==> src/rtl/tdm_demux.sv <==
// tdm_demux
//   Receive end of the mux-based TDM link: a 1-to-CH registered demultiplexer.
//   Each enabled sample on din_i is steered into channel slot s_o. The slot counter
//   is aligned to the frame-start pulse sync_i, so one serial stream becomes CH
//   parallel channels again.
//
// Ports
//   clk_i         rising-edge clock
//   rst_i         asynchronous, active-high reset
//   en_i          sample enable; low = stall, nothing advances or updates
//   sync_i        frame start (qualified by en_i); marks din_i as the slot-0 sample
//   din_i         incoming W-bit TDM sample
//   y_o           channel registers; channel k = y_o[k*W +: W]
//   vld_o         one-cycle strobe, bit k set the cycle after channel k is written
//   s_o           slot the next enabled sample is written to
//   frame_done_o  one-cycle pulse the cycle after slot CH-1 is written
//   err_o         one-cycle pulse when a sync arrives at a slot other than 0
//   locked_o      high while the receiver is aligned (RUN)

module tdm_demux #(
  parameter int CH = 4,
  parameter int W  = 1,
  localparam int SW = $clog2(CH)
) (
  input  logic            clk_i,
  input  logic            rst_i,
  input  logic            en_i,
  input  logic            sync_i,
  input  logic [W-1:0]    din_i,
  output logic [CH*W-1:0] y_o,
  output logic [CH-1:0]   vld_o,
  output logic [SW-1:0]   s_o,
  output logic            frame_done_o,
  output logic            err_o,
  output logic            locked_o
);

  typedef enum logic {
    IDLE,
    RUN
  } state_t;

  localparam logic [SW-1:0] LastSlot = SW'(CH - 1);
  localparam logic [SW-1:0] Slot1    = SW'(1);

  state_t          state_q, state_d;
  logic [SW-1:0]   s_q, s_d;
  logic [CH*W-1:0] y_q, y_d;
  logic [CH-1:0]   vld_q, vld_d;
  logic            frameDone_q, frameDone_d;
  logic            err_q, err_d;

  // Next-state logic. Every output is a register, so all of the steering work
  // happens here and the strobes default to zero: they only fire on an enabled
  // write, which also keeps them low during stalls. A sync always forces the
  // sample into channel 0 and restarts the count at slot 1, whether the frame
  // was aligned or not; only a misaligned one raises err, and because that path
  // never writes the last slot it can never produce a frame_done for the
  // truncated frame.
  always_comb begin
    state_d     = state_q;
    s_d         = s_q;
    y_d         = y_q;
    vld_d       = '0;
    frameDone_d = 1'b0;
    err_d       = 1'b0;

    unique case (state_q)
      IDLE: begin
        if (en_i && sync_i) begin
          y_d[0 +: W] = din_i;
          vld_d[0]    = 1'b1;
          s_d         = Slot1;
          state_d     = RUN;
        end
      end

      RUN: begin
        if (en_i) begin
          if (sync_i) begin
            y_d[0 +: W] = din_i;
            vld_d[0]    = 1'b1;
            s_d         = Slot1;
            err_d       = (s_q != '0);
          end else begin
            y_d[s_q*W +: W] = din_i;
            vld_d[s_q]      = 1'b1;
            frameDone_d     = (s_q == LastSlot);
            s_d             = (s_q == LastSlot) ? '0 : s_q + Slot1;
          end
        end
      end

      default: state_d = IDLE;
    endcase
  end

  // State and output registers. Reset clears everything immediately so a
  // mid-frame reset drops lock and the channel contents at once.
  always_ff @(posedge clk_i or posedge rst_i) begin
    if (rst_i) begin
      state_q     <= IDLE;
      s_q         <= '0;
      y_q         <= '0;
      vld_q       <= '0;
      frameDone_q <= 1'b0;
      err_q       <= 1'b0;
    end else begin
      state_q     <= state_d;
      s_q         <= s_d;
      y_q         <= y_d;
      vld_q       <= vld_d;
      frameDone_q <= frameDone_d;
      err_q       <= err_d;
    end
  end

  assign y_o          = y_q;
  assign vld_o        = vld_q;
  assign s_o          = s_q;
  assign frame_done_o = frameDone_q;
  assign err_o        = err_q;
  assign locked_o     = (state_q == RUN);

endmodule

==> config.mk <==
export PLATFORM = ihp-sg13g2
export DESIGN_NAME = tdm_demux
export DESIGN_NICKNAME = d
export VERILOG_FILES = /design/src/rtl/tdm_demux.sv
export SDC_FILE = /design/constraint.sdc
export NUM_CORES = 1
export LEC_CHECK = 0
export ABC_AREA = 1
export ABC_CLOCK_PERIOD_IN_PS = 800
export BUFFER_PORTS_ARGS = -buffer_cell sg13g2_buf_4
export CAP_MARGIN = 20
export CORE_AREA = 22 22 85 88
export CTS_BUF_LIST = sg13g2_buf_8 sg13g2_buf_16
export DETAILED_ROUTE_END_ITERATION = 8
export DIE_AREA = 0 0 107 110
export GPL_ROUTABILITY_DRIVEN = 0
export PLACE_DENSITY_LB_ADDON = 0.2
export SYNTH_ARGS = -nofsm -noshare
export SYNTH_HDL_FRONTEND = slang
export SYNTH_SLANG_ARGS = --single-unit
==> constraint.sdc <==
create_clock -name clk_i -period 0.8 [get_ports clk_i]
set_input_delay 0.08 -clock clk_i [delete_from_list [all_inputs] [get_ports clk_i]]
set_output_delay 0.08 -clock clk_i [all_outputs]
set_load 0.005 [all_outputs]
Yosys cells after proc, flatten, opt, wreduce, memory -nomap -nowiden:

Index checks and enable logic that the tools add are counted.

* add/sub/neg operators: 1
* equality and inequality tests: 3
* reduce and logical (&&, ||, !) cells: 6
* order comparisons: 4
* bitwise gates (word level): 2
* mux-type cells: 27

Operators with widths (number)
* $mux W1: 14
* $mux W2: 4
* $lt A2 B3 Y1 const B: 2
* $mux W3: 2
* $bwmux W4: 1
* $demux W1 S2: 2
* $ge A2 B1 Y1 const B: 2
* $mux W4: 1
* $ne A2 B2 Y1 const B: 2
* $pmux W1 S2: 2
* $pmux W2 S2: 1
* $logic_and A1 B1 Y1: 3
* $reduce_and A3 Y1: 1
* $add A2 B1 Y2 const B: 1
* $eq A2 B2 Y1 const B: 1
* $not A1 Y1: 2
* $reduce_and A2 Y1: 1
* $reduce_bool A2 Y1: 1

* logic and storage cells: 50
* flip-flop bits (word level): 13
* output and inout bits: 13

Longest topological paths before layout:

Gate-level depths: netlist of run 1.

* depth in word-level cells: 8
* depth in mapped cells: 6

Worst setup path after synthesis of run 1:

Ideal clock, no wire load.

* path kind: reg-to-reg
* start point: register state_q (netlist: locked_o)
* end point: register y_q[1] (netlist: y_o[1])
* stages on the path, launching flop included: 5
* library setup time: 0.120 ns
* path slack: 0.109 ns
* arrival time: 0.571 ns
* path through: dfrbpq_1 nand3_1 nor2_1 nor2_1 nor2_1

* cells in the longest elaborated chain, start to end: 1

RTL lines
* start: declaration: line 46 `state_t state_q, state_d;`
* start signal: assignment: line 109 `state_q <= state_d;`
* $reduce_and A3 Y1 (no source line)
* end signal: assignment: line 111 `y_q <= y_d;`
* end: declaration: line 48 `logic [CH*W-1:0] y_q, y_d;`

No other way between the ends.
A chain may end at the register's enable or synchronous reset.

Worst setup path after layout of run 1:

* start point: register state_q (netlist: locked_o)
* end point: register y_q[0] (netlist: y_o[0])

* cells in the longest elaborated chain, start to end: 3
* elaborated cells between the ends (all ways): 5
* classes of those cells: 2 x eq/ne; 1 x mux; 1 x bitwise; 1 x reduce/logical

RTL lines
* $not A1 Y1: line 68 `unique case (state_q)`
* $ne A2 B2 Y1 (no source line)
* $reduce_and A2 Y1 (no source line)

Parallel ways exist; a longest one is shown, timed or not.

==> out/qor.txt, run 1 <==
Final Cycle Share - 85.72%
synthesized area per cell - 16.36 µm²
worst-margin pin slew - 0.1736 ns
Reg area - 589.7 µm²
number of diodes - 0
Avg Vias per Cell - 5.182
DRT Wirelength - 1640 µm
fin nets - 84
most used cell, CP - nand2_1
crit path DAT - 0.69 ns
CP Data Required Time - 0.81 ns
P_leak - 0.1794 µW
Max Cap Viol - 0
hold_ws - 0.1257 ns
max-slew violations - 0
Buffers on Ports - 17
sw power - 300.0 µW
gr ovfl total - 0
Hold Path Class - input port to flop
clock sink total - 12
setup TNS - 0 ns
DR WL Metal4 - 17 µm
Root Driver - buf_8
CP Cell Sequence - nor2_1 > nor2_1 > nand2_1 > nand2_1 > nand2_1
P_int - 1417 µW
RSZ-0062 raised after global routing - false
well tap count - 0
Starting Density - 22.68%
Ports - 18
fin util - 31.21%
initial antenna violation count - 0
fill count - 281
Worst path slowest cell - dfrbpq_2
Mapped Nets - 61
Cell Area, Synth - 916.3 µm²
IR drop worst, VDD - 4499 µV
total CTS buffers - 3
area of the multi-input gates - 272.2 µm²
CP Capture Type - flop
antenna violation net count after detailed routing - 0
drc violations - 0
setup fix buffers added after clock tree synthesis - 0
sw frac - 17.47%
Comb pwr share - 16.7%
buffers plus inverters on the worst setup path - 0
die height - 110 µm
die area - 11770 µm²
Total GRT Usage - 2.121%
max incr delay on CP - 0.20 ns
DR iter-0 viols - 30
CTS clk-pin slew, worst paths - 0.03 ns
DP Wirelength - 1383 µm
clock skew - 0.0009252 ns
post-synthesis sequential area ratio - 64.16%
Setup CP Type - flop to flop
share of cells above drive strength 1 - 31.17%
first-pass GRT wire length - 2548 µm
vias in the first global route - 397
Worst Path Max Fanout - 5
slew margin rel. - 93.08%
Metal3 routed WL - 808 µm
H-tree levels - 1
WP depth - 5
PwrDens - 1362 nW/µm²
Final setup viols - 0
f_max - 1458 MHz
Synth cell types - 10
Top delay family on crit path - simple AND/OR/NAND/NOR gates
synth warn - 1
core area - 4041 µm²
Critical Path Start Type - flop
num rows - 17
pin count of the biggest net entering global routing - 8
vias - 399
DR WL/cell - 21.30 µm
endpoints failing hold - 0
status - finished clean
sequential power share - 59.5%
TritonCTS clock tree - built
Synth Instances - 56
reg2reg path depth - 5
routed length on Metal2 - 814 µm
worst hold path cell count - 3
max-fanout violation count - 0
P&R area growth vs syn - 37.62%
Clock power frac - 23.8%
Yosys reg bits - 12
clk buf depth - 2
width of the die - 107 µm
Pre-antenna DRT Iters - 4
worst-skew pair later-pin latency - 0.12 ns
Final Critical Period - 0.6858 ns
-- power by group through the flow --
stage / sequential [µW] / combinational [µW] / clock (µW)
CTS: 1020 / 296 / 421
detailed placement: 1030 / 294 / 0
floorplan: 1020 / 99.0 / 0
global placement: 1030 / 296 / 0
global route: 1040 / 328 / 445
finish: 1020 / 286 / 409
-- kinds of logic (layout without fill, tap and decap cells) --
| logic type | count (synthesis) | after routing | share of synthesized area, % |
|---|---|---|---|
| compound gates | 2 | 2 | 1.980 |
| buf+inv | 9 | 30 | 6.139 |
| flops | 12 | 12 | 64.16 |
| simple gates | 33 | 33 | 27.72 |
-- per-stage QoR --
step	std cells	setup WS [ns]	total power (µW)	instance area [µm²]
2_1_floorplan	56	0.1091	1117	916.3
3_3_place_gp	74	0.07522	1326	1187
3_5_place_dp	74	0.05998	1324	1187
4_1_cts	77	0.05305	1741	1257
5_1_grt	77	0.01581	1809	1261
6_report	77	0.1142	1717	1261
-- state kept, by name (all words and copies together), names as in the netlist --
signal / count
vld_o: 4
y_o: 4
locked_o: 1
err_o: 1
s_o: 2
-- routing by layer --
layer	up-vias	part of all wire, %	track usage, %
Metal3	6	49	3.567
Metal2	167	50	5.065
Metal5	-	0	0
Metal1	226	-	-
Metal4	0	1.0	0
-- final timing paths --
| path | start | to | slack [ns] |
|---|---|---|---|
| max | locked_o | y_o[0] | 0.11 |
| min | sync_i | err_o | 0.13 |
| max reg2reg | locked_o | y_o[0] | 0.11 |
| min reg2reg | y_o[0] | y_o[0] | 0.29 |
| max in group asynchronous | rst_i | vld_o[1] | 0.39 |
| min in group asynchronous | rst_i | y_o[1] | 0.29 |
-- cell usage after synthesis --
library cell	n	share of area, %
nor2_1	14	11
dfrbpq_1	12	64
nand2_1	12	9.5
inv_1	7	4.2
nand3_1	3	3.0
nor3_1	3	3.0
o21ai_1	2	2.0
buf_1	1	0.79
inv_4	1	1.2
nor4_1	1	1.2
-- repair_timing --
action,in CTS,in global routing
hold buffers,0,0
endpoints found under the setup margin,0,4
resized for setup,0,2
-- area by class of cell --
type	instances	share of cell area, %
clock buffer	3	5.612
multi-input combinational	35	21.58
inverter	8	3.885
timing repair buffer	19	22.16
sequential	12	46.76
-- placed cells by master, fill, tap and decap left out, drive strengths merged --
cell    netlist  routed
dfrbpq       12      12
nor3          3       3
nor4          1       1
nand2        12      12
inv           8       8
nor2         14      14
o21ai         2       2
nand3         3       3
buf           1      22
-- worst register-to-register path, stage delays in order, from the launching register on --
cell,delay (ns)
dfrbpq_2,0.20
nor2_1,0.04
nor2_1,0.14
nand2_1,0.10
nand2_1,0.04
nand2_1,0.04
No activity file was read; power rests on OpenSTA's default activity.
==> inputs of run 2 (changes only) <==
--- a/config.mk
+++ b/config.mk
@@ -7,12 +7,12 @@
 export LEC_CHECK = 0
 export ABC_AREA = 1
 export ABC_CLOCK_PERIOD_IN_PS = 800
-export BUFFER_PORTS_ARGS = -buffer_cell sg13g2_buf_4
 export CAP_MARGIN = 20
 export CORE_AREA = 22 22 85 88
 export CTS_BUF_LIST = sg13g2_buf_8 sg13g2_buf_16
 export DETAILED_ROUTE_END_ITERATION = 8
 export DIE_AREA = 0 0 107 110
+export DONT_BUFFER_PORTS = 1
 export GPL_ROUTABILITY_DRIVEN = 0
 export PLACE_DENSITY_LB_ADDON = 0.2
 export SYNTH_ARGS = -nofsm -noshare
==> out/qor.txt, run 2 (synthesis gave the netlist of run 1 again) <==
status - finished clean
Hold Buf Count CTS - 0
fill count - 291
antenna violation net count after detailed routing - 0
pin count of the biggest net entering global routing - 8
Avg Vias per Cell - 5.387
Hold Path Class - input port to flop
slew margin rel. - 92.85%
CP Cell Sequence - nand3_1 > buf_2 > nor2_1 > nor2_1 > nor2_1
endpoints failing hold - 0
Ports - 18
CTS clk-pin slew, worst paths - 0.03 ns
CP Data Required Time - 0.81 ns
crit path DAT - 0.71 ns
most frequent cells in the layout - nor2_1, dfrbpq_1, nand2_1
max-fanout violation count - 0
Root Driver - buf_8
fin area - 1034 µm²
worst-skew pair later-pin latency - 0.12 ns
placed inst area - 956.2 µm²
Final Power - 1582 µW
vias in the first global route - 357
die height - 110 µm
Final Cycle Share - 87.68%
DR iter-0 viols - 21
drc violations - 0
fin nets - 69
Final setup viols - 0
clk buf depth - 2
Reg area - 587.9 µm²
worst hold path cell count - 2
reg2reg path depth - 5
Buffers on Ports - 0
DP Wirelength - 1354 µm
most used cell, CP - nor2_1
clock sink total - 12
Pre-antenna DRT Iters - 2
DR WL/cell - 25.77 µm
initial antenna violation count - 0
area of the multi-input gates - 279.4 µm²
Starting Density - 22.68%
vias - 334
CP Capture Point - y_o[3]
total CTS buffers - 3
P&R area growth vs syn - 12.87%
DRT Wirelength - 1598 µm
number of diodes - 0
TritonCTS clock tree - built
IR drop worst, VDD - 5863 µV
clock skew - 0.0004059 ns
PwrDens - 1530 nW/µm²
Total GRT Usage - 2.103%
Worst Path Max Fanout - 7
flop-to-flop setup slack - 0.1 ns
width of the die - 107 µm
share of cells above drive strength 1 - 12.90%
f_max - 1426 MHz
well tap count - 0
post-route setup slack - 0.09855 ns
Setup crit start - locked_o
Place WS - 0.07484 ns
gr ovfl total - 0
RSZ-0062 raised after global routing - false
num rows - 17
max incr delay on CP - 0.21 ns
commonest non-fill, non-tap cell in the layout - nor2_1
P_leak - 0.1896 µW
H-tree levels - 1
Setup CP Type - flop to flop
Critical Path Start Type - flop
worst-margin pin slew - 0.1792 ns
Max Cap Viol - 0
capture point of the worst reg-to-reg path - y_o[3]
Worst path slowest cell - dfrbpq_1
core area - 4041 µm²
first-pass GRT wire length - 2498 µm
die area - 11770 µm²
CP Capture Type - flop
max-slew violations - 0
Final Critical Period - 0.7014 ns
setup TNS - 0 ns
Critical R2R Launch - locked_o
[run 2: stage by stage]
stage | hold WS [ns] | instances | utilization (%)
finish | 0.04870 | 62 | 25.60
global route | 0.05669 | 62 | 25.60
CTS | 0.04554 | 62 | 25.42
detailed placement | 0.1795 | 59 | 23.66
global placement | 0.1785 | 59 | 23.66
floorplan | 0.1704 | 56 | -
[run 2: what timing repair did]
| item | in CTS | in global routing |
|---|---|---|
| hold endpoints to repair | 0 | 0 |
| resized for setup | 0 | 2 |
| setup endpoints to repair | 0 | 1 |
| setup buffers | 0 | 0 |
[run 2: critical path, delay by kind of cell (launching register included)]
family	cells	cell delay (ns)
buf+inv	1	0.11
simple gates	4	0.26
flops	1	0.21
[run 2: worst min-delay path by stage]
| stage | startpoint | endpoint | slack (ns) |
|---|---|---|---|
| after CTS | sync_i | err_o | 0.05 |
| after global routing | sync_i | err_o | 0.06 |
| final | sync_i | err_o | 0.05 |
| after detailed placement | sync_i | err_o | 0.18 |
| after floorplan | sync_i | err_o | 0.17 |
| after global placement | sync_i | err_o | 0.18 |
[run 2: power breakdown]
part | internal, µW | switching, µW
sequential | 967 | 63.6
combinational | 57.1 | 80.0
clock | 276 | 138
total | 1300 | 282
[run 2: cell type report]
cell class                      count  area share (%)
Multi-Input combinational cell     35           27.02
Sequential cell                    12           56.84
Inverter                            8           4.737
Timing Repair Buffer                4           4.561
Clock buffer                        3           6.842
[run 2: routing by layer]
metal	wire length, µm	share of wire (%)	track usage, %
Metal5	0	0	0
Metal4	0	0	0
Metal3	766	48	3.471
Metal2	832	52	5.106
==> inputs of run 3 (changes only) <==
--- a/config.mk
+++ b/config.mk
@@ -8,6 +8,8 @@
 export ABC_AREA = 1
 export ABC_CLOCK_PERIOD_IN_PS = 800
 export CAP_MARGIN = 20
+export CELL_PAD_IN_SITES_DETAIL_PLACEMENT = 1
+export CELL_PAD_IN_SITES_GLOBAL_PLACEMENT = 2
 export CORE_AREA = 22 22 85 88
 export CTS_BUF_LIST = sg13g2_buf_8 sg13g2_buf_16
 export DETAILED_ROUTE_END_ITERATION = 8
==> out/qor.txt, run 3 (synthesis gave the netlist of run 1 again) <==
fill count - 307
Starting Density - 22.68%
max-slew violations - 0
vias - 362
setup fix buffers added after clock tree synthesis - 0
DRT Wirelength - 1658 µm
Worst Path Max Fanout - 5
Ports - 18
placed inst area - 948.9 µm²
IR drop worst, VDD - 3648 µV
Max Cap Viol - 0
Total GRT Usage - 2.148%
Buffers on Ports - 0
width of the die - 107 µm
post-CTS sizing - 0
pin count of the biggest net entering global routing - 8
core area - 4041 µm²
sw frac - 17.43%
worst-margin pin slew - 0.1863 ns
DP Wirelength - 1394 µm
slew margin rel. - 92.57%
Comb pwr share - 8.8%
Hold Path Class - input port to flop
Clock power frac - 25.9%
Hold Buf Count CTS - 0
Avg Vias per Cell - 5.746
RSZ-0062 raised after global routing - false
Critical Path Start Type - flop
well tap count - 0
setup TNS - 0 ns
Root Driver - buf_8
CTS clk-pin slew, worst paths - 0.03 ns
die area - 11770 µm²
share of cells above drive strength 1 - 11.11%
first-pass GRT wire length - 2613 µm
antenna violation net count after detailed routing - 0
vias in the first global route - 403
PwrDens - 1532 nW/µm²
Pre-antenna DRT Iters - 4
Final Critical Period - 0.7042 ns
H-tree levels - 1
fin area - 1027 µm²
sequential power share - 65.3%
Final Cycle Share - 88.03%
CP Capture Type - flop
num rows - 17
worst-skew pair later-pin latency - 0.12 ns
die height - 110 µm
max-fanout violation count - 0
crit path DAT - 0.71 ns
TritonCTS clock tree - built
P&R area growth vs syn - 12.08%
total CTS buffers - 3
initial antenna violation count - 0
clk buf depth - 2
commonest non-fill, non-tap cell in the layout - nor2_1
f_max - 1420 MHz
DR iter-0 viols - 15
fin nets - 70
status - finished clean
gr ovfl total - 0
clock skew - 0.0006214 ns
drc violations - 0
P_leak - 0.1857 µW
most frequent cells in the layout - nor2_1, nand2_1, dfrbpq_1
sw power - 274.3 µW
P_int - 1299 µW
clock sink total - 12
DR WL/cell - 26.32 µm
Setup CP Type - flop to flop
number of diodes - 0
endpoints failing hold - 0
CP Data Required Time - 0.81 ns
Final setup viols - 0
-- run 3: cell type report --
cell class                      instances  area [µm²]  area share (%)
Clock buffer                            3       70.76           6.890
Inverter                                8       48.99           4.770
Multi-Input combinational cell         35       272.2           26.50
Sequential cell                        12       589.7           57.42
Timing Repair Buffer                    5       45.36           4.417
-- run 3: final timing paths --
kind,start,end,slack (ns),cells after the start
hold / removal,sync_i,err_o,0.05,2
setup reg to reg,locked_o,y_o[0],0.1,5
hold reg to reg,y_o[0],y_o[0],0.30,2
max in group asynchronous,rst_i,y_o[1],0.39,2
min in group asynchronous,rst_i,locked_o,0.24,1
setup / recovery,locked_o,y_o[0],0.1,5
-- run 3: power by group through the flow --
stage	registers, µW	clock network [µW]	logic [µW]
after floorplan	1020	0	99.0
after global placement	1040	0	142
after detailed placement	1040	0	142
after CTS	1040	423	143
after global routing	1050	441	168
final	1030	408	138
-- run 3: worst max-delay path, cell delays in order, from the launching register on --
cell and delay (ns):
dfrbpq_2 0.20, nor2_1 0.04, nor2_1 0.15, nand2_1 0.11, nand2_1 0.05, nand2_1 0.04
-- run 3: routing by layer --
layer / track usage, % / vias to the layer above / wire length [µm]
Metal5: 0 / - / 0
Metal4: 0 / 0 / 13
Metal3: 3.599 / 2 / 804
Metal2: 5.147 / 162 / 840
Metal1: - / 198 / -
-- run 3: through the flow --
| stage | power, µW | setup WS [ns] | hold slack (ns) | utilization, % | instances |
|---|---|---|---|---|---|
| 2_1_floorplan | 1117 | 0.1091 | 0.1704 | - | 56 |
| 3_3_place_gp | 1184 | 0.06834 | 0.1867 | 23.48 | 60 |
| 3_5_place_dp | 1186 | 0.04569 | 0.1843 | 23.48 | 60 |
| 4_1_cts | 1603 | 0.03890 | 0.04967 | 25.24 | 63 |
| 5_1_grt | 1656 | 0.008559 | 0.05237 | 25.42 | 63 |
| 6_report | 1573 | 0.09577 | 0.05275 | 25.42 | 63 |
